$ cat src/rtl/io_port_ctrl.sv
// io_port_ctrl: memory-mapped switch/key/LED/7-segment controller with key-event interrupt
// clock, reset      : system clock, async active-high reset
// addr/wdata/we     : CPU data bus; rdata/hit return read data and page claim
// sw, key_n         : raw switches and active-low keys (asynchronous)
// led, hex, irq     : LED drive, active-low segments (digit i at [7i+6:7i]), interrupt
module io_port_ctrl #(
    parameter logic [31:0] IO_BASE  = 32'hFFFF_FF00,
    parameter int          N_SW     = 10,
    parameter int          N_KEY    = 3,
    parameter int          N_LED    = 10,
    parameter int          N_HEX    = 6,
    parameter logic [15:0] DEBOUNCE = 16'd50000
) (
    input  logic                 clock,
    input  logic                 reset,
    input  logic [31:0]          addr,
    input  logic [31:0]          wdata,
    input  logic                 we,
    output logic [31:0]          rdata,
    output logic                 hit,
    input  logic [N_SW-1:0]      sw,
    input  logic [N_KEY-1:0]     key_n,
    output logic [N_LED-1:0]     led,
    output logic [7*N_HEX-1:0]   hex,
    output logic                 irq
);
    logic [N_SW-1:0]         sw_s1, sw_s2;
    logic [N_KEY-1:0]        key_s1, key_s2, level, level_nxt, key_edge, key_edge_nxt, irq_en, irq_en_nxt;
    logic [N_KEY-1:0][15:0]  cnt, cnt_nxt;
    logic [N_HEX-1:0][4:0]   hex_r;
    logic [N_LED-1:0]        led_r;
    logic [5:0]              off;
    logic                    wr;

    assign hit = addr[31:8] == IO_BASE[31:8];
    assign off = addr[7:2];
    assign wr  = we && hit;
    assign led = led_r;

    function automatic logic [6:0] seg(input logic [4:0] h);
        logic [6:0] s;
        case (h[3:0])
            4'h0: s = 7'h40;
            4'h1: s = 7'h79;
            4'h2: s = 7'h24;
            4'h3: s = 7'h30;
            4'h4: s = 7'h19;
            4'h5: s = 7'h12;
            4'h6: s = 7'h02;
            4'h7: s = 7'h78;
            4'h8: s = 7'h00;
            4'h9: s = 7'h10;
            4'hA: s = 7'h08;
            4'hB: s = 7'h03;
            4'hC: s = 7'h46;
            4'hD: s = 7'h21;
            4'hE: s = 7'h06;
            default: s = 7'h0E;
        endcase
        return h[4] ? 7'h7F : s;
    endfunction

    for (genvar i = 0; i < N_HEX; i++) begin : g_hex
        assign hex[7*i +: 7] = seg(hex_r[i]);
    end

    // Debounce: count while the synchronised key disagrees with the accepted level;
    // toggle once the disagreement has lasted DEBOUNCE cycles.
    always_comb begin
        level_nxt = level;
        cnt_nxt   = '0;
        for (int k = 0; k < N_KEY; k++) begin
            level_nxt[k] = level[k] ^ ((~key_s2[k] != level[k]) && (cnt[k] == DEBOUNCE - 16'd1));
            cnt_nxt[k]   = ((~key_s2[k] != level[k]) && (cnt[k] != DEBOUNCE - 16'd1)) ? cnt[k] + 16'd1 : 16'd0;
        end
        irq_en_nxt   = (wr && off == 6'h03) ? wdata[N_KEY-1:0] : irq_en;
        // New press events are OR-ed after the W1C mask so a same-cycle set wins.
        key_edge_nxt = (key_edge & ~((wr && off == 6'h02) ? wdata[N_KEY-1:0] : '0)) | (level_nxt & ~level);
    end

    always_comb begin
        rdata = '0;
        if (hit) begin
            case (off)
                6'h00: rdata[N_SW-1:0]  = sw_s2;
                6'h01: rdata[N_KEY-1:0] = level;
                6'h02: rdata[N_KEY-1:0] = key_edge;
                6'h03: rdata[N_KEY-1:0] = irq_en;
                6'h04: rdata[N_LED-1:0] = led_r;
                default: rdata = '0;
            endcase
            for (int i = 0; i < N_HEX; i++)
                if (off == 6'(8 + i)) rdata[4:0] = hex_r[i];
        end
    end

    always_ff @(posedge clock or posedge reset) begin
        if (reset) begin
            sw_s1    <= '0;
            sw_s2    <= '0;
            key_s1   <= '1;
            key_s2   <= '1;
            level    <= '0;
            cnt      <= '0;
            key_edge <= '0;
            irq_en   <= '0;
            led_r    <= '0;
            hex_r    <= {N_HEX{5'h10}};
            irq      <= 1'b0;
        end else begin
            sw_s1    <= sw;
            sw_s2    <= sw_s1;
            key_s1   <= key_n;
            key_s2   <= key_s1;
            level    <= level_nxt;
            cnt      <= cnt_nxt;
            key_edge <= key_edge_nxt;
            irq_en   <= irq_en_nxt;
            irq      <= |(key_edge_nxt & irq_en_nxt);
            if (wr && off == 6'h04) led_r <= wdata[N_LED-1:0];
            for (int i = 0; i < N_HEX; i++)
                if (wr && off == 6'(8 + i)) hex_r[i] <= wdata[4:0];
        end
    end
endmodule

$ cat config.mk
export PLATFORM = asap7
export DESIGN_NAME = io_port_ctrl
export DESIGN_NICKNAME = d
export VERILOG_FILES = /design/src/rtl/io_port_ctrl.sv
export SDC_FILE = /design/constraint.sdc
export NUM_CORES = 1
export LEC_CHECK = 0
export BUFFER_PORTS_ARGS = -buffer_cell BUFx2_ASAP7_75t_R
export CORE_MARGIN = 1.5
export CORE_UTILIZATION = 40
export CORNER = TC
export CTS_BUF_LIST = BUFx4_ASAP7_75t_R BUFx8_ASAP7_75t_R
export DETAILED_ROUTE_END_ITERATION = 8
export REMOVE_ABC_BUFFERS = 1
export SYNTH_ARGS = -nofsm -noshare
export SYNTH_HDL_FRONTEND = slang
export SYNTH_SLANG_ARGS = --single-unit
$ cat constraint.sdc
# times in ps, capacitances in fF
create_clock -name clock -period 1010 [get_ports clock]
set_clock_uncertainty 10 [all_clocks]
set_input_delay 101 -clock clock [delete_from_list [all_inputs] [get_ports clock]]
set_output_delay 101 -clock clock [all_outputs]
set_load 10 [all_outputs]
==> summary.md, run 1 <==
| Metric | Value |
|---|---|
| Status | finished clean |
| Synth cell count leaders | DFFASRHQNx1 (124), INVx1 (100), NAND2x1 (82) |
| DRC | 0 |
| CTS tree | done |
| Die width | 19.7 um |
| Share of layout cells above drive strength 1 | 31.1% |
| Core Area | 274 um2 |
| Crit path capture type | output pin |
| Post-synth cell types | 36 |
| # diodes | 0 |
| Clock buffer count from CTS | 17 |
| RSZ-0062 raised after global routing | no |
| Dpl cells | 1,136 |
| Area leader, netlist | DFFASRHQNx1 |
| Critical path arrival | 382 ps |
| Post-Syn Area per Cell | 0.135 um2 |
| Vias | 8,229 |
| Design Area, Final | 129 um2 |
| Root Buffer | BUFx4 |
| Worst rel slew slack | 8.82% |
| Cells on worst reg2reg path | 5 |
| Global-route wire length before repair | 3740 um |
| Required @ worst endpoint | 899 ps |
| Max Buffers Root-to-Sink | 2 |
| Reg area | 47.0 um2 |
| GRT Total Usage | 7.40% |
| Hold_buf cts | 0 |
| Slew Viols, Final | 0 |
| Routed WL | 2400 um |
| PostCTS Resize Cnt | 0 |
| Setup_tns | 0 ps |
| DR WL/cell | 2.05 um |
| Port bufs | 119 |
| Die area | 386 um2 |
| Tmin final | 493 ps |
| Reg-to-Reg Start | cnt[17]$_DFF_PP0_ |
| Fill count | 1,548 |
| Worst-path clk slew | 17 ps |
| First drt pass iteration count | 4 |
| Remaining Overflow, GRT | 0 |
| CP Launch Type | input port |
| Final hold violation count | 0 |
| HPWL after DPL | 1770 um |
| Worst Hold Class | input port to flip-flop |
| Count leader, synth | DFFASRHQNx1 |
| Vias/cell | 7.05 |
| Ports | 166 |
| Sequential-to-total area share from yosys stat | 42.4% |
| Setup slack, reg-to-reg | 654 ps |
| # rows | 61 |
| Setup bufs post-CTS | 0 |
| H-tree depth | 4 |
| Asr flop ratio synth | 100% |
| Mapped Cells | 820 |
| Crit path from | addr[4] |
| Vias in the first global route | 7,389 |
| Hold Path Cell Cnt | 1 |
| Worst skew pair latency | 79 ps |
| Pleak | 107 nW |
| Placement Cell Area | 124 um2 |
| Kind of critical path | input port to output pin |
| Hold endpoint | sw_s1[2]$_DFF_PP0_ |
| Multi-input logic area | 54.3 um2 |
| Routability Congestion | 0.546 |
| Synth warn | 1 |
| Final period util | 48.8% |
| Reg2reg end | cnt[31]$_DFF_PP0_ |
| Post-Layout Cell Count | 1,168 |
| Initial Util | 40.5% |
| Post-synth top area share | 42.4% |
| PwrDens | 2000 mW/mm2 |
| Synth top area cells | DFFASRHQNx1 (42%), NAND2x1 (6.5%), OA21x2 (6.0%), AND3x1 (5.1%), BUFx2 (4.5%) |
| Clock sinks | 124 |
| Number of synthesized register bits | 124 |
| Max-Cap Viols | 0 |
| Area Growth Syn to Fin | 16.0% |
| Mapped cell area | 111 um2 |
| Worst-Margin Slew | 292 ps |
| Layout Nets | 1,113 |
| Remaining antenna violation count after routing | 0 |
| Chip height | 19.7 um |
| Final number of setup-violating endpoints | 0 |
| Largest net degree at the start of global routing | 125 |
| Peak Freq | 2030 MHz |
| Worst vdd ir | 0.000884 V |
| DRT iter0 DRCs | 313 |
| Crit-path max FO | 10 |
| Worst Hold Launch | sw[2] |
| Fin util | 47.0% |
| Ys flop type | DFFASRHQNx1 |
-- layout by cell type (no fill, tap or decap), types with 4 or more instances in the layout --
cell type	instances
OR2x2	13
XNOR2x2	6
OR4x1	20
DFFASRHQNx1	124
INVx1	99
BUFx8	17
NOR2x1	21
AOI21x1	8
AOI221x1	5
AO21x1	18
OA21x2	65
INVx2	4
INVx5	4
OA211x2	17
TIELOx1	22
AND3x1	65
BUFx2	119
NAND2x1	82
OR5x1	23
TIEHIx1	124
OAI21x1	12
MAJx2	6
OA22x2	18
AO221x1	26
OR3x1	53
AND2x2	29
AND4x1	14
XOR2x2	10
-- where the power goes --
part	switching, mW	internal, mW	total [mW]
clock network	0.0619	0.0644	0.126
registers	0.00205	0.106	0.108
logic	0.0173	0.00635	0.0238
-- cells by family after synthesis --
| logic type | count (synthesis) | share of synthesized area [%] |
|---|---|---|
| adder cells (fa/ha/maj) | 6 | 0.709 |
| other | 2 | 0.0788 |
| buffers and inverters | 170 | 8.62 |
| flip-flops | 124 | 42.4 |
| AND/OR/NAND/NOR | 330 | 27.4 |
| AO/OA/AOI/OAI | 172 | 18.5 |
| XOR/XNOR | 16 | 2.31 |
-- worst max-delay path, stage by stage --
cell and delay, ps:
BUFx2 23, OR4x1 64, OR3x1 64, OA22x2 39, AND4x1 20, AOI221x1 20, BUFx2 47
-- state kept, by name (all words and copies together) (netlist names) --
register and cells:
cnt 48, hex_r 30, led 10, sw_s1 10, sw_s2 10, irq_en 3
key_edge 3, key_s1 3, key_s2 3, level 3, irq 1
-- worst max path at each step --
stage,slack (ps),to
finish,517,rdata[0]
global route,510,hex[38]
CTS,522,rdata[0]
detailed placement,522,rdata[0]
global placement,523,rdata[0]
floorplan,408,hex_r[14]$_DFFE_PP1P_
-- cell type report --
cell class	count	area share, %
clock buffer	18	2.39
multi-input combinational	524	42.2
sequential	124	36.5
inverter	100	3.42
timing repair buffer	120	6.85
clock inverter	14	0.906
tie	146	4.96
tap	122	2.76
-- layer usage --
layer	global-route usage (%)	share of wire, %	routed length [um]
M4	1.88	6.7	161
M6	0	0	0
M3	14.6	50	1190
M2	16.8	38	915
M5	3.05	5.5	133
M7	0	0	0
-- through the flow --
step	hold slack (ps)	setup slack, ps	power (mW)
floorplan	36.6	408	0.127
global placement	36.9	523	0.134
global route	6.30	510	0.266
finish	12.4	517	0.258
detailed placement	36.9	522	0.134
CTS	9.84	522	0.259
(Power assumes the default switching activity.)
==> inputs of run 2 (changes only) <==
--- a/config.mk
+++ b/config.mk
@@ -5,6 +5,7 @@
 export SDC_FILE = /design/constraint.sdc
 export NUM_CORES = 1
 export LEC_CHECK = 0
+export ABC_AREA = 1
 export BUFFER_PORTS_ARGS = -buffer_cell BUFx2_ASAP7_75t_R
 export CORE_MARGIN = 1.5
 export CORE_UTILIZATION = 40
==> constraint.sdc (replaced) <==
# times in ps, capacitances in fF
create_clock -name clock -period 465 [get_ports clock]
set_clock_uncertainty 10 [all_clocks]
set_input_delay 46.5 -clock clock [delete_from_list [all_inputs] [get_ports clock]]
set_output_delay 46.5 -clock clock [all_outputs]
set_load 10 [all_outputs]
==> run 2 against run 1 <==
Die area increased by 1.8%. Clock power rose by 120%. Synthesized area increased by 2.2%. First-iteration DRC count decreased by 45%. Non-clock buffer count is 52 higher. Count of clock-buffer cells in the layout grew 1.
==> summary.md, run 2 <==
| Metric | Value |
|---|---|
| Worst rel slew slack | 57.3% |
| CP Launch Type | flip-flop |
| Core Area | 277 um2 |
| Routed WL | 2330 um |
| Worst-path clk slew | 16 ps |
| Asr flop ratio synth | 100% |
| WL M3 | 1160 um |
| Largest net degree at the start of global routing | 50 |
| Max Buffers Root-to-Sink | 2 |
| Most common cell after layout, fill and taps aside | BUFx2 |
| Crit path capture type | output pin |
| Final Hold Slack | 5.72 ps |
| Critical path cell sequence | INVx1 > NOR2x1 > OR2x2 > NOR2x1 > OA21x2 > OR3x1 > BUFx2 |
| Xor/xnor share of the synthesized area | 0.707% |
| Die area | 393 um2 |
| Fill count | 1,548 |
| Worst skew pair latency | 78 ps |
| Synth top area cells | DFFASRHQNx1 (41%), NOR2x1 (8.9%), AO21x1 (7.2%), AND3x1 (5.1%), INVx1 (4.9%) |
| Ys flop type | DFFASRHQNx1 |
| Kind of critical path | flip-flop to output pin |
| Sequential-to-total area share from yosys stat | 41.5% |
| Vias in the first global route | 7,736 |
| Count leader, synth | INVx1 |
| HPWL after DPL | 1790 um |
| Setup_tns | 0 ps |
| Post-Syn Area per Cell | 0.131 um2 |
| Max reg flops | 48 |
| Mapped Cells | 866 |
| Pleak | 109 nW |
| CTS tree | done |
| DRC | 0 |
| Slew Viols, Final | 0 |
| Remaining antenna violation count after routing | 0 |
| DRT iter0 DRCs | 172 |
| Crit path from | hex_r[25]$_DFFE_PP0P_ |
| Clock buffer count from CTS | 17 |
| Initial Util | 41.0% |
| Die width | 19.8 um |
| Root Buffer | BUFx4 |
| Worst Hold Launch | we |
| Largest family of logic cells by synthesized area | simple AND/OR/NAND/NOR gates |
| # diodes | 0 |
| Chip height | 19.8 um |
| Port bufs | 119 |
| Largest regs | cnt x48, hex_r x30 |
| Layout Nets | 1,239 |
| Vias | 8,254 |
| Post-synth top area share | 41.5% |
| Tmin final | 402 ps |
| PwrDens | 3950 mW/mm2 |
| Adder-Cell Fraction of Synth Area | 0% |
| Critical Path Max Stage Delay | 88 ps |
| Design Area, Final | 137 um2 |
| Peak Freq | 2490 MHz |
| Area Growth Syn to Fin | 21.0% |
| Final period util | 86.5% |
| Ports | 166 |
| Worst vdd ir | 0.00170 V |
| Worst Hold Class | input port to flip-flop |
| Number of synthesized register bits | 124 |
| First drt pass iteration count | 4 |
| Max-Cap Viols | 0 |
| Required @ worst endpoint | 409 ps |
| M2 WL | 902 um |
| Biggest register | cnt |
| Routability Congestion | 0.616 |
| Worst-Margin Slew | 137 ps |
| H-tree depth | 4 |
| Fin util | 49.6% |
| Synth warn | 1 |
| DR WL/cell | 1.80 um |
| GRT Total Usage | 7.25% |
| Mapped cell area | 113 um2 |
| CP most frequent cell | NOR2x1 |
| Vias/cell | 6.38 |
| Worst path slowest cell | DFFASRHQNx1 |
| Remaining Overflow, GRT | 0 |
| Reg-to-Reg Start | cnt[32]$_DFF_PP0_ |
| Final number of setup-violating endpoints | 0 |
| Setup slack after layout | 62.7 ps |
| Critical path arrival | 346 ps |
| Global-route wire length before repair | 3710 um |
| DR WL M4 | 142 um |
| Most frequent cells in the layout | BUFx2 (168), INVx1 (125), DFFASRHQNx1 (124), TIEHIx1 (124), NOR2x1 (116) |
| Pre-CTS setup slack | 102 ps |
| # rows | 61 |
| Synth cell count leaders | INVx1 (126), DFFASRHQNx1 (124), NOR2x1 (116) |
| Status | finished clean |
| RSZ-0062 raised after global routing | no |
| Post-synth cell types | 42 |
| Final hold violation count | 0 |
| Fraction of the mapped netlist area in compound gates | 18.4% |
| Area leader, netlist | DFFASRHQNx1 |
| Post-synthesis simple-gate area fraction | 30.8% |
| Share of layout cells above drive strength 1 | 27.8% |
| Placement Cell Area | 129 um2 |
| Crit-path max FO | 8 |
| Clock sinks | 124 |
-- run 2: cell count changes in the layout (fill, tap and decap cells not counted), moves of 18 or more --
cell / delta
INVx1: +26
NOR2x1: +95
AO21x1: +75
OR3x1: -21
OR5x1: -23
OR4x1: -19
BUFx2: +49
OA22x2: -18
AO21x2: +24
NAND2x1: -23
OA21x2: -50
-- run 2: worst max-delay path: cells and delay by family, from the launching register on --
| kind | cells | cell delay [ps] |
|---|---|---|
| buffers and inverters | 2 | 73 |
| AND/OR/NAND/NOR | 4 | 79 |
| AO/OA/AOI/OAI | 1 | 26 |
| flip-flops | 1 | 88 |
-- run 2: stage by stage --
stage / total power, mW / instances
5_1_grt: 0.560 / 1294
2_1_floorplan: 0.244 / 968
6_report: 0.541 / 1294
3_3_place_gp: 0.258 / 1213
3_5_place_dp: 0.258 / 1213
4_1_cts: 0.545 / 1294
-- run 2: final cells by class --
class | count | area, um2 | area share [%]
Tap cell | 122 | 3.56 | 2.59
Clock inverter | 13 | 1.12 | 0.819
Multi-Input combinational cell | 558 | 56.6 | 41.3
Inverter | 140 | 6.47 | 4.72
Timing Repair Buffer | 172 | 12.8 | 9.31
Sequential cell | 124 | 47.0 | 34.3
Clock buffer | 19 | 3.25 | 2.37
Tie cell | 146 | 6.39 | 4.66
-- run 2: path summary, 6_finish.rpt --
kind,endpoint,slack (ps),depth (start not counted)
max,hex[38],63,7
min,irq_en[0]$_DFF_PP0_,6,4
max reg2reg,cnt[41]$_DFF_PP0_,149,9
min reg2reg,sw_s2[4]$_DFF_PP0_,33,1
max in group asynchronous,hex_r[29]$_DFFE_PP1P_,304,5
min in group asynchronous,sw_s1[1]$_DFF_PP0_,11,4
-- run 2: kinds of logic (layout without fill, tap and decap cells) --
logic type / Yosys count / after routing
compound gates: 198 / 198
xor+xnor: 5 / 5
buf+inv: 182 / 344
flops: 124 / 124
other cells: 2 / 146
simple gates: 355 / 355
-- run 2: layer usage --
metal,vias to the layer above,GRT usage [%],part of all wire [%]
M5,0,2.76,5.4
M2,4509,16.0,39
M4,119,1.57,6.1
M7,-,0,0
M6,0,0,0
M1,3261,-,-
M3,365,15.1,50
-- run 2: timing repair --
item                      CTS  global route
hold endpoints to repair   53             0
setup buffers               0             0
hold buffers               49             0
gates resized for setup     0             0
-- run 2: where the power goes --
group	leakage [nW]	internal [mW]	switching [mW]
clock	5.72	0.147	0.134
sequential	18.8	0.197	0.00347
combinational	84.7	0.0178	0.0427
==> inputs of run 3 (changes only) <==
--- a/config.mk
+++ b/config.mk
@@ -12,6 +12,7 @@
 export CORNER = TC
 export CTS_BUF_LIST = BUFx4_ASAP7_75t_R BUFx8_ASAP7_75t_R
 export DETAILED_ROUTE_END_ITERATION = 8
+export PLACE_DENSITY = 0.64
 export REMOVE_ABC_BUFFERS = 1
 export SYNTH_ARGS = -nofsm -noshare
 export SYNTH_HDL_FRONTEND = slang
==> run 3 against run 2 <==
Worst setup slack got worse by 0.33 ps. Register-to-register slack about the same. Critical path depth unchanged. Critical path type unchanged. First-iteration DRC count up 22%. Clock power hardly changed.
==> summary.md, run 3 (synthesized netlist as in run 2, its figures left out) <==
| Metric | Value |
|---|---|
| M2 usage | 15.7% |
| Multi-input logic area | 56.6 um2 |
| Sequential power share | 37.0% |
| # diodes | 0 |
| Vias in the first global route | 7,564 |
| Share of layout cells above drive strength 1 | 27.7% |
| Clock sinks | 124 |
| Most frequent cells in the layout | BUFx2 (166), INVx1 (125), DFFASRHQNx1 (124), TIEHIx1 (124), NOR2x1 (116) |
| Status | finished clean |
| Final number of setup-violating endpoints | 0 |
| Worst-Margin Slew | 263 ps |
| Critical path arrival | 346 ps |
| Required @ worst endpoint | 409 ps |
| Root Buffer | BUFx4 |
| Setup bufs post-CTS | 0 |
| HPWL after DPL | 1800 um |
| Area Growth Syn to Fin | 20.7% |
| Max-Cap Viols | 0 |
| Routability Congestion | 0.571 |
| Setup slack, reg-to-reg | 149 ps |
| Global-route wire length before repair | 3650 um |
| Internal power | 0.361 mW |
| Die area | 393 um2 |
| CTS tree | done |
| Largest net degree at the start of global routing | 75 |
| Worst vdd ir | 0.00208 V |
| CP Launch Type | flip-flop |
| Crit-path max FO | 7 |
| Global routing usage on M3 | 14.9% |
| GRT Total Usage | 7.14% |
| H-tree depth | 4 |
| Final period util | 86.6% |
| Pleak | 109 nW |
| First drt pass iteration count | 3 |
| Tmin final | 403 ps |
| # rows | 61 |
| DRT iter0 DRCs | 210 |
| Worst skew pair latency | 78 ps |
| Setup slack after layout | 62.4 ps |
| Gate power share | 11.1% |
| Pre-CTS setup slack | 65.0 ps |
| Final hold violation count | 0 |
| Switching Share | 33.3% |
| Core Area | 277 um2 |
| Fill count | 1,518 |
| Initial Util | 41.0% |
| Max reg flops | 48 |
| Final Hold Slack | 0.284 ps |
| DR WL/cell | 1.79 um |
| PostCTS Resize Cnt | 0 |
| Setup_tns | 0 ps |
| Slew Viols, Final | 0 |
| Biggest register | cnt |
| Worst Hold Class | input port to async pin |
| GR peak layer | M2 |
| Tot Pwr | 0.541 mW |
| Switching pwr | 0.180 mW |
| Largest regs | cnt x48, hex_r x30 |
| Crit path capture type | output pin |
| Worst-path clk slew | 18 ps |
| Die width | 19.8 um |
| Max Buffers Root-to-Sink | 2 |
| Port bufs | 119 |
| Kind of critical path | flip-flop to output pin |
| Vias | 8,365 |
| Chip height | 19.8 um |
| Vias/cell | 6.47 |
| Layout Nets | 1,237 |
| Ports | 166 |
| Worst rel slew slack | 17.8% |
| Remaining Overflow, GRT | 0 |
| Clock power frac | 51.9% |
| Routed WL | 2310 um |
| Peak Freq | 2480 MHz |
| Global Route M4 Usage | 1.81% |
| RSZ-0062 raised after global routing | no |
| Most common cell after layout, fill and taps aside | BUFx2 |
| Clock buffer count from CTS | 17 |
| PwrDens | 3960 mW/mm2 |
| Remaining antenna violation count after routing | 0 |
| Reg area | 47.0 um2 |
| DRC | 0 |
run 3: cell count changes in the layout (fill, tap and decap cells not counted):
cell | before | now
BUFx10 | 1 | 0
BUFx2 | 168 | 166
BUFx3 | 2 | 3
INVx3 | 8 | 6
INVx4 | 3 | 5
INVx5 | 4 | 6
INVx6 | 2 | 0
run 3: power groups by stage:
| stage | sequential (mW) | combinational (mW) | clock (mW) |
|---|---|---|---|
| after global placement | 0.205 | 0.0530 | 0 |
| after global routing | 0.200 | 0.0636 | 0.296 |
| after CTS | 0.200 | 0.0598 | 0.285 |
| after detailed placement | 0.205 | 0.0532 | 0 |
| after floorplan | 0.205 | 0.0391 | 0 |
| final | 0.200 | 0.0601 | 0.281 |
run 3: cell type report:
| type | count | share of cell area (%) |
|---|---|---|
| multi-input cells | 558 | 41.3 |
| flip-flops and latches | 124 | 34.3 |
| repair buffers | 170 | 9.14 |
| inverters | 140 | 4.73 |
| tie cells | 146 | 4.67 |
| well taps | 122 | 2.60 |
| clock buffers | 19 | 2.38 |
| clock inverters | 13 | 0.820 |
run 3: through the flow:
step	std cells	utilization [%]	instance area, um2
after floorplan	968	-	116
after global placement	1213	46.7	129
after detailed placement	1213	46.7	129
after CTS	1292	49.5	137
after global routing	1292	49.5	137
final	1292	49.5	137
run 3: repair_timing:
action / 4_1_cts / 5_1_grt
endpoints found under the setup margin: 0 / 0
hold buffers: 47 / 0
endpoints found under the hold margin: 22 / 0
run 3: path summary, 6_finish.rpt:
kind	startpoint	to	cells after the start
min	reset	cnt[41]$_DFF_PP0_	2
max in group asynchronous	reset	cnt[15]$_DFF_PP0_	3
max	hex_r[20]$_DFFE_PP0P_	hex[31]	7
max reg2reg	cnt[32]$_DFF_PP0_	cnt[41]$_DFF_PP0_	9
min in group clock	we	irq_en[1]$_DFF_PP0_	4
min reg2reg	sw_s1[4]$_DFF_PP0_	sw_s2[4]$_DFF_PP0_	1
run 3: critical path, stage by stage (launching register included):
cell	delay, ps
DFFASRHQNx1	83
INVx1	41
NOR2x1	20
OR2x2	25
NOR2x1	9
OA21x2	26
OR3x1	26
BUFx2	36
run 3: routing by layer:
| layer | part of all wire (%) | up-vias | routed length, um |
|---|---|---|---|
| M1 | - | 3258 | - |
| M2 | 37 | 4586 | 853 |
| M3 | 51 | 403 | 1180 |
| M5 | 5.0 | 0 | 116 |
| M6 | 0 | 0 | 0 |
| M4 | 7.1 | 118 | 165 |
| M7 | 0 | - | 0 |
